===== src/rtl/pipe_pkg.sv =====
// Shared types for the EX->MEM pipeline register and its skid buffer.
package pipe_pkg;

    localparam int unsigned DEF_XLEN    = 32;
    localparam int unsigned DEF_RADDR_W = 5;
    localparam int unsigned REG_ZERO    = 0;

    // Control bits carried alongside each instruction.
    typedef struct packed {
        logic mem_read;
        logic mem_write;
        logic mem_to_reg;
        logic reg_write;
    } ex_mem_ctrl_t;

    localparam int unsigned CTRL_W = $bits(ex_mem_ctrl_t);

    // Full payload at default widths; the top packs the same field order flat.
    typedef struct packed {
        ex_mem_ctrl_t                ctrl;
        logic [DEF_RADDR_W-1:0]      rd;
        logic [DEF_XLEN-1:0]         alu_result;
        logic [DEF_XLEN-1:0]         store_data;
    } ex_mem_payload_t;

    typedef enum logic [1:0] {
        EMPTY = 2'd0,
        ONE   = 2'd1,
        FULL  = 2'd2
    } stage_state_t;

endpackage


===== src/rtl/pipe_skid_buf.sv =====
// Two-entry valid/ready skid buffer with synchronous flush; head slot drives the output.
module pipe_skid_buf
    import pipe_pkg::*;
#(
    parameter int unsigned WIDTH = 8
) (
    input  logic             clk,
    input  logic             reset,
    input  logic             flush,
    input  logic             in_valid,
    output logic             in_ready,
    input  logic [WIDTH-1:0] in_data,
    output logic             out_valid,
    input  logic             out_ready,
    output logic [WIDTH-1:0] out_data,
    output logic [1:0]       occupancy
);

    stage_state_t     state_q, state_d;
    logic [WIDTH-1:0] head_q, head_d;
    logic [WIDTH-1:0] skid_q, skid_d;
    logic             in_ready_q, in_ready_d;
    logic             accept;
    logic             retire;

    assign out_valid = (state_q != EMPTY);
    assign out_data  = head_q;
    assign in_ready  = in_ready_q;
    assign occupancy = state_q;
    assign accept    = in_valid & in_ready_q;
    assign retire    = out_valid & out_ready;

    // Next-state and slot updates; flush wins and leaves payloads untouched.
    always_comb begin
        state_d = state_q;
        head_d  = head_q;
        skid_d  = skid_q;
        if (flush) begin
            state_d = EMPTY;
        end else begin
            case (state_q)
                EMPTY: begin
                    if (accept) begin
                        head_d  = in_data;
                        state_d = ONE;
                    end
                end
                ONE: begin
                    if (accept && retire) begin
                        head_d = in_data;
                    end else if (accept) begin
                        skid_d  = in_data;
                        state_d = FULL;
                    end else if (retire) begin
                        state_d = EMPTY;
                    end
                end
                FULL: begin
                    if (retire) begin
                        head_d  = skid_q;
                        state_d = ONE;
                    end
                end
                default: state_d = EMPTY;
            endcase
        end
        in_ready_d = (state_d != FULL);
    end

    // State, slot and ready registers.
    always_ff @(posedge clk or posedge reset) begin
        if (reset) begin
            state_q    <= EMPTY;
            head_q     <= '0;
            skid_q     <= '0;
            in_ready_q <= 1'b1;
        end else begin
            state_q    <= state_d;
            head_q     <= head_d;
            skid_q     <= skid_d;
            in_ready_q <= in_ready_d;
        end
    end

endmodule


===== src/rtl/ex_mem_stage_reg.sv =====
// EX->MEM pipeline register: handshake, stall/flush, control gating and hazard export.
module ex_mem_stage_reg
    import pipe_pkg::*;
#(
    parameter int unsigned XLEN              = 32,
    parameter int unsigned RADDR_W           = 5,
    parameter bit          ZERO_REG_WRITABLE = 1'b0
) (
    input  logic               clk,
    input  logic               reset,
    input  logic               flush,
    input  logic               in_valid,
    output logic               in_ready,
    input  logic [XLEN-1:0]    alu_result_in,
    input  logic [XLEN-1:0]    store_data_in,
    input  logic [RADDR_W-1:0] rd_in,
    input  logic               mem_read_in,
    input  logic               mem_write_in,
    input  logic               mem_to_reg_in,
    input  logic               reg_write_in,
    output logic               out_valid,
    input  logic               out_ready,
    output logic [XLEN-1:0]    mem_addr_out,
    output logic [XLEN-1:0]    write_data_out,
    output logic [RADDR_W-1:0] rd_out,
    output logic               mem_read_out,
    output logic               mem_write_out,
    output logic               mem_to_reg_out,
    output logic               reg_write_out,
    output logic               fwd_valid,
    output logic [RADDR_W-1:0] fwd_rd,
    output logic [XLEN-1:0]    fwd_data,
    output logic               load_pending,
    output logic [1:0]         occupancy
);

    localparam int unsigned PAYLOAD_W = CTRL_W + RADDR_W + 2 * XLEN;

    ex_mem_ctrl_t          in_ctrl;
    ex_mem_ctrl_t          head_ctrl;
    logic [RADDR_W-1:0]    head_rd;
    logic [XLEN-1:0]       head_alu;
    logic [XLEN-1:0]       head_store;
    logic [PAYLOAD_W-1:0]  in_payload;
    logic [PAYLOAD_W-1:0]  head_payload;
    logic                  rd_nonzero;
    logic                  rd_writable;

    // Pack the EX-side fields into one flat payload.
    assign in_ctrl.mem_read   = mem_read_in;
    assign in_ctrl.mem_write  = mem_write_in;
    assign in_ctrl.mem_to_reg = mem_to_reg_in;
    assign in_ctrl.reg_write  = reg_write_in;
    assign in_payload = {in_ctrl, rd_in, alu_result_in, store_data_in};

    pipe_skid_buf #(
        .WIDTH (PAYLOAD_W)
    ) u_skid (
        .clk       (clk),
        .reset     (reset),
        .flush     (flush),
        .in_valid  (in_valid),
        .in_ready  (in_ready),
        .in_data   (in_payload),
        .out_valid (out_valid),
        .out_ready (out_ready),
        .out_data  (head_payload),
        .occupancy (occupancy)
    );

    assign {head_ctrl, head_rd, head_alu, head_store} = head_payload;

    // A write to the zero register is a no-op unless the core allows it.
    assign rd_nonzero  = (head_rd != RADDR_W'(REG_ZERO));
    assign rd_writable = ZERO_REG_WRITABLE | rd_nonzero;

    // Data outputs straight from the head slot.
    assign mem_addr_out   = head_alu;
    assign write_data_out = head_store;
    assign rd_out         = head_rd;

    // Controls are killed on empty/flushed slots so bubbles have no side effects.
    assign mem_read_out   = out_valid & head_ctrl.mem_read;
    assign mem_write_out  = out_valid & head_ctrl.mem_write;
    assign mem_to_reg_out = out_valid & head_ctrl.mem_to_reg;
    assign reg_write_out  = out_valid & head_ctrl.reg_write & rd_writable;

    // Hazard info: ALU results forward now, loads force EX to stall dependants.
    assign fwd_valid    = out_valid & head_ctrl.reg_write & ~head_ctrl.mem_to_reg & rd_writable;
    assign fwd_rd       = head_rd;
    assign fwd_data     = head_alu;
    assign load_pending = out_valid & head_ctrl.mem_to_reg & head_ctrl.reg_write & rd_nonzero;

endmodule


===== config.mk =====
export PLATFORM = ihp-sg13g2
export DESIGN_NAME = ex_mem_stage_reg
export DESIGN_NICKNAME = d
export VERILOG_FILES = /design/src/rtl/pipe_pkg.sv /design/src/rtl/pipe_skid_buf.sv /design/src/rtl/ex_mem_stage_reg.sv
export SDC_FILE = /design/constraint.sdc
export NUM_CORES = 1
export LEC_CHECK = 0
export ABC_AREA = 1
export BUFFER_PORTS_ARGS = -buffer_cell sg13g2_buf_2
export CAP_MARGIN = 20
export CORE_UTILIZATION = 55
export CTS_BUF_LIST = sg13g2_buf_2
export CTS_CLUSTER_DIAMETER = 150
export DETAILED_ROUTE_END_ITERATION = 16
export GPL_ROUTABILITY_DRIVEN = 0
export PLACE_DENSITY_LB_ADDON = 0.1
export SYNTH_ARGS = -nofsm -noshare
export SYNTH_HDL_FRONTEND = slang
export SYNTH_HIERARCHICAL = 1
export SYNTH_SLANG_ARGS = --single-unit

===== constraint.sdc =====
create_clock -name clk -period 3.9 [get_ports clk]
set_input_delay 0.39 -clock clk [delete_from_list [all_inputs] [get_ports clk]]
set_output_delay 0.39 -clock clk [all_outputs]
set_load 0.02 [all_outputs]

==> results of run 1 <==
## area by class of cell
cell class | instances | area [sq um] | area share (%)
flip-flops and latches | 149 | 7299 | 44.88
multi-input cells | 613 | 5421 | 33.33
repair buffers | 306 | 2571 | 15.81
inverters | 83 | 468.1 | 2.878
clock buffers | 49 | 444.5 | 2.733
clock inverters | 11 | 59.88 | 0.3681
## power by group
group	switching (W)	internal (W)
logic	0.000409	0.000275
clock network	0.000385	0.000256
registers	0.000136	0.00249
## through the flow
| stage | cell area [sq um] | power, W | hold slack [ps] |
|---|---|---|---|
| final | 16260 | 0.003946 | 123.8 |
| after global routing | 16260 | 0.004116 | 52.58 |
| after CTS | 16260 | 0.003960 | 103.4 |
| after detailed placement | 15760 | 0.003341 | 280.5 |
| after global placement | 15760 | 0.003328 | 277.5 |
| after floorplan | 14770 | 0.003127 | 267.6 |
## sequential cells by signal (all words and copies together) (netlist names)
register	cells
u_skid/occupancy	2
u_skid/skid_q	73
u_skid/out_data	73
u_skid/in_ready	1
## worst reg2reg max path: cells and delay by family, from the launching register on
| family | cells | stage delay [ps] |
|---|---|---|
| flops | 1 | 230 |
| buf+inv | 7 | 1080 |
| simple gates | 4 | 370 |
## routing by layer
metal / up-vias / global-route usage, %
Metal1: 3562 / -
Metal5: - / 0
Metal2: 2937 / 22.64
Metal4: 2 / 0
Metal3: 71 / 16.63
## worst paths after layout
path                                  endpoint  slack (ps)  cells past startpoint
hold / removal               u_skid/skid_q[64]         120                      3
hold reg to reg            u_skid/out_data[29]         290                      2
max in group asynchronous  u_skid/out_data[49]        2540                      6
setup reg to reg           u_skid/out_data[21]        2080                     11
setup / recovery           u_skid/out_data[21]        2080                     11
min in group asynchronous    u_skid/skid_q[61]         320                      2
## layout by cell type (no fill, tap or decap), drive strengths merged
| cell | count |
|---|---|
| buf | 355 |
| nand2b | 1 |
| o21ai | 74 |
| nor2b | 1 |
| inv | 94 |
| nand3 | 146 |
| nor3 | 2 |
| dfrbpq | 149 |
| a21oi | 2 |
| nor2 | 7 |
| nand2 | 380 |
## kinds of logic after synthesis
kind of cell | Yosys count
buf+inv | 185
compound gates | 76
simple gates | 537
flops | 149
==> results.tsv, run 1 <==
metric	value	unit
holdBufCountCts	0	
first_global_vias	7000	
yosysUniqueCellTypes	19	
post-cts-setup-buffers	0	
leakagePower	680.2	nW
crit_slowest_cell	dfrbpq_1	
yosysSeqAreaShare	49.40	%
clock-root-buffer	buf_2	
crit_family	buffers and inverters	
post-place-cells	1151	
cp_max_fo	8	
core_area	25910	sq um
die_h	198.9	microns
ys_seq_elements	149	
cts_resized	0	
cts_buffers	49	
outcome	finished with violations	
cp_common_cell	buf_1	
antenna_cells	0	
pin_count	194	
grt_max_degree	17	
worstHoldStart	rd_in[0]	
crit_buf_inv	7	
hold_path.class	input pin to flop	
vias_per_cell	5.427	
numPortBuffers	193	
synthXorXnorAreaFrac	0	%
syn_nets	1025	
fin_crit_sh	46.74	%
fanout_violations	1	
nets	1280	
yosys.cell_count.top_type	nand2_1	
top_layer	Metal5	
n_tap_cell	0	
drt-metal2-wl	14870	microns
critPathKind	flop to flop	
worstMarginPinSlew	267.0	ps
relSlewSlack	89.35	%
fmax	548.6	MHz
fin_ws	2077	ps
totalWireLength	28780	microns
instances_no_fill	1211	
skew	15.56	ps
hold_viol	0	
synth.largest_area_cell	dfrbpq_1	
start_util	57.02	%
syn_to_final_growth	10.08	%
post-route-util	62.77	%
crit_path_start_kind	flop	
cts_tree	built	
fin_setup_tns	0	ps
ys.flop_type	dfrbpq_1	
clock_latency	440	ps
critical_path.cell_chain	buf_1 -> inv_4 -> nand2_2 -> nand2_2 -> buf_1 -> buf_1 -> buf_1 -> buf_1 -> buf_1 -> nand3_1 -> nand2_2	
report.final.slew_viol_count	0	
dieArea	39560	sq um
antenna_found_initial	0	
pre_cts_ws	2078	ps
drive_gt1_share	32.95	%
vdd_drop_max	3.172	mV
end_kind	flop	
r2r_start	u_skid/occupancy[1]	
power.density	242.6	nW/um^2
htreeDepth	5	
cp_data_arrival_time	2140	ps
wl_metal3	13630	microns
post-synth-top-area-fraction	49.40	%
synth_compound_area_share	4.703	%
dr_total_vias	6572	
fp.dieW	198.9	microns
rsz0062_at_grt	false	
avgRoutedWirePerCell	23.77	microns
min_period	1823	ps
max_cap_violations	0	
synthMuxAreaShare	0	%
synthTopCellsByArea	dfrbpq_1 (49%), nand2_1 (11%), nand2_2 (11%), nand3_1 (9.0%), o21ai_1 (4.5%)	
row_count	42	
violations	max-fanout violations	
syn_area_per_cell	15.60	sq um
cts_sinks	149	
wl_metal4	275	microns
grt_pass1_wl	45240	microns
synthTopCellsByCount	nand2_1 (232), dfrbpq_1 (149), nand2_2 (148)	
place.detailed.hpwl	22480	microns
postRouteAntennaNets	0	
synth_area	14770	sq um
synth_comb_area_leader	simple AND/OR/NAND/NOR gates	
synthSimpleGateAreaFrac	31.99	%
nFillCells	1440	
drc	0	
first_iter_violations	237	
cp.required	4210	ps
firstDrtPassIters	4	
slowest_delay	230	ps
clk_pin_slew	70	ps
grt.total_usage	9.681	%
grt_remaining_overflow	0	
finalSetupViolCount	0	
ys_warn_count	4	
cp-startpoint	u_skid/occupancy[1]	
clk_path_buf_depth	3	
syn_inst	947	
No activity file was read; power rests on OpenSTA's default activity.
==> inputs of run 2 (changes only) <==
--- a/config.mk
+++ b/config.mk
@@ -5,7 +5,7 @@
 export SDC_FILE = /design/constraint.sdc
 export NUM_CORES = 1
 export LEC_CHECK = 0
-export ABC_AREA = 1
+export ABC_AREA = 0
 export BUFFER_PORTS_ARGS = -buffer_cell sg13g2_buf_2
 export CAP_MARGIN = 20
 export CORE_UTILIZATION = 55
==> constraint.sdc (replaced) <==
create_clock -name clk -period 1.8 [get_ports clk]
set_input_delay 0.18 -clock clk [delete_from_list [all_inputs] [get_ports clk]]
set_output_delay 0.18 -clock clk [all_outputs]
set_load 0.02 [all_outputs]
==> results.tsv, run 2 <==
metric	value	unit	change
fin_setup_tns	0	ps	unchanged
grt.total_usage	9.135	%	was 9.681%
ys_warn_count	4		unchanged
ys.flop_type	dfrbpq_1		unchanged
syn_area_per_cell	27.07	sq um	was 15.60 sq um
vdd_drop_max	6.841	mV	was 3.172 mV
yosysUniqueCellTypes	23		was 19
power.density	571.7	nW/um^2	was 242.6 nW/um^2
max_cap_violations	0		unchanged
syn_inst	461		was 947
vias_per_cell	5.635		was 5.427
clk_path_buf_depth	3		unchanged
syn_nets	539		was 1025
avgRoutedWirePerCell	30.14	microns	was 23.77 microns
dr_total_vias	4440		was 6572
totalWireLength	23750	microns	was 28780 microns
rsz0062_at_grt	false		unchanged
drive_gt1_share	31.60	%	was 32.95%
report.final.slew_viol_count	0		unchanged
outcome	finished with violations		unchanged
clock-root-buffer	buf_2		unchanged
synth.largest_area_cell	dfrbpq_1		unchanged
hold_viol	0		unchanged
htreeDepth	5		unchanged
fin_crit_sh	87.00	%	was 46.74%
end_kind	flop		unchanged
pin_count	194		unchanged
power	0.008863	W	was 0.003946 W
first_iter_violations	150		was 237
worstMarginPinSlew	266.0	ps	was 267.0 ps
n_tap_cell	0		unchanged
r2r_start	u_skid/occupancy[0]		was u_skid/occupancy[1]
cts_sinks	149		unchanged
ys_seq_elements	149		unchanged
critPathKind	flop to flop		unchanged
cp-startpoint	u_skid/occupancy[0]		was u_skid/occupancy[1]
grt_pass1_wl	35810	microns	was 45240 microns
fanout_violations	1		unchanged
grt_remaining_overflow	0		unchanged
dieArea	34460	sq um	was 39560 sq um
postRouteAntennaNets	0		unchanged
row_count	39		was 42
clock_latency	430	ps	was 440 ps
crit_path_start_kind	flop		unchanged
clk_pin_slew	60	ps	was 70 ps
hold_path.class	input pin to asynchronous set/reset pin		was input pin to flop
relSlewSlack	89.39	%	was 89.35%
cp_max_fo	8		unchanged
yosys.cell_count.top_type	mux2_1		was nand2_1
nets	857		was 1280
synthTopCellsByArea	dfrbpq_1 (58%), mux2_1 (32%), buf_16 (2.5%), buf_1 (2.2%), buf_8 (1.5%)		was dfrbpq_1 (49%), nand2_1 (11%), nand2_2 (11%), nand3_1 (9.0%), o21ai_1 (4.5%)
cts_tree	built		unchanged
core_area	22150	sq um	was 25910 sq um
post-cts-setup-buffers	0		unchanged
numPortBuffers	193		unchanged
antenna_found_initial	0		unchanged
cp.required	2110	ps	was 4210 ps
antenna_cells	0		unchanged
drc	0		unchanged
layout_common_cells	buf_2 (243), mux2_1 (219), dfrbpq_1 (149), dlygate4sd3_1 (76), buf_1 (58)		was buf_2 (242), nand2_1 (232), dfrbpq_1 (149), nand2_2 (148), nand3_1 (146)
cts_buffers	49		unchanged
firstDrtPassIters	4		unchanged
synth_area	12480	sq um	was 14770 sq um
synthTopCellsByCount	mux2_1 (219), dfrbpq_1 (149), buf_1 (37)		was nand2_1 (232), dfrbpq_1 (149), nand2_2 (148)
leakagePower	539.0	nW	was 680.2 nW
die_h	185.6	microns	was 198.9 microns
skew	11.84	ps	was 15.56 ps
finalSetupViolCount	0		unchanged
yosysSeqAreaShare	58.49	%	was 49.40%
violations	max-fanout violations		unchanged
post-synth-top-area-fraction	58.49	%	was 49.40%
grt_max_degree	17		unchanged
cp_data_arrival_time	1880	ps	was 2140 ps
syn_to_final_growth	24.22	%	was 10.08%
min_period	1566	ps	was 1823 ps
reg2reg_depth	6		was 11
nFillCells	977		was 1440
final_common_cell	buf_2		unchanged
place.detailed.hpwl	17480	microns	was 22480 microns
start_util	56.34	%	was 57.02%
fmax	638.6	MHz	was 548.6 MHz
first_global_vias	5106		was 7000
fp.dieW	185.6	microns	was 198.9 microns
## run 2: cell count changes in the layout (fill, tap and decap cells not counted), moves of 76 or more
cell,before,now
mux2_1,0,219
nand2_2,148,0
inv_1,91,15
nand2_1,232,3
nand3_1,146,2
dlygate4sd3_1,0,76
## run 2: final timing paths
check,to,slack (ps)
min in group clk,u_skid/skid_q[44],310
max in group asynchronous,u_skid/out_data[45],1210
hold reg to reg,u_skid/out_data[11],320
setup reg to reg,u_skid/out_data[23],230
setup / recovery,u_skid/out_data[23],230
hold / removal,u_skid/out_data[2],200
## run 2: cells by family after synthesis
kind of cell           after synthesis  share of synthesized area [%]
multiplexers                       219                          31.84
buffers and inverters               67                          7.589
flip-flops                         149                          58.49
XOR/XNOR                             1                         0.1163
AO/OA/AOI/OAI                        5                         0.4213
AND/OR/NAND/NOR                     20                          1.541
## run 2: power breakdown
group	switching (W)	internal [W]
Clock	0.000796	0.000554
Combinational	0.000738	0.000907
Sequential	0.000324	0.00554
Total	0.00186	0.00700
## run 2: final cells by class
| class | instances | area, sq um | area share, % |
|---|---|---|---|
| clock buffers | 49 | 444.5 | 2.868 |
| clock inverters | 11 | 59.88 | 0.3862 |
| repair buffers | 329 | 3436 | 22.17 |
| inverters | 5 | 29.03 | 0.1873 |
| multi-input cells | 245 | 4233 | 27.31 |
| flip-flops and latches | 149 | 7299 | 47.09 |
## run 2: critical path, cell delays in order, from the launching register on
cell and delay, ps:
dfrbpq_1 240, nand2b_1 160, buf_1 210, buf_1 230, buf_1 270, mux2_1 220
mux2_1 110
## run 2: routing by layer
metal | wire (microns) | track usage [%]
Metal2 | 12780 | 22.21
Metal4 | 152 | 0
Metal3 | 10810 | 15.01
Metal5 | 0 | 0
## run 2: repair_timing
item / in CTS / in global routing
hold buffers: 76 / 0
endpoints found under the hold margin: 77 / 0
resized for setup: 0 / 0
## run 2: stage by stage
stage                     cell area (sq um)  std cells  hold WS (ps)  setup slack (ps)  util, %
after floorplan                       12480        461         235.9             116.2        -
after global placement                13760        652         308.3             302.6    62.11
final                                 15500        788         202.2             234.0    69.99
after CTS                             15500        788         179.4             237.6    69.99
after detailed placement              13760        652         308.7             259.5    62.11
after global routing                  15500        788         160.4             137.5    69.99
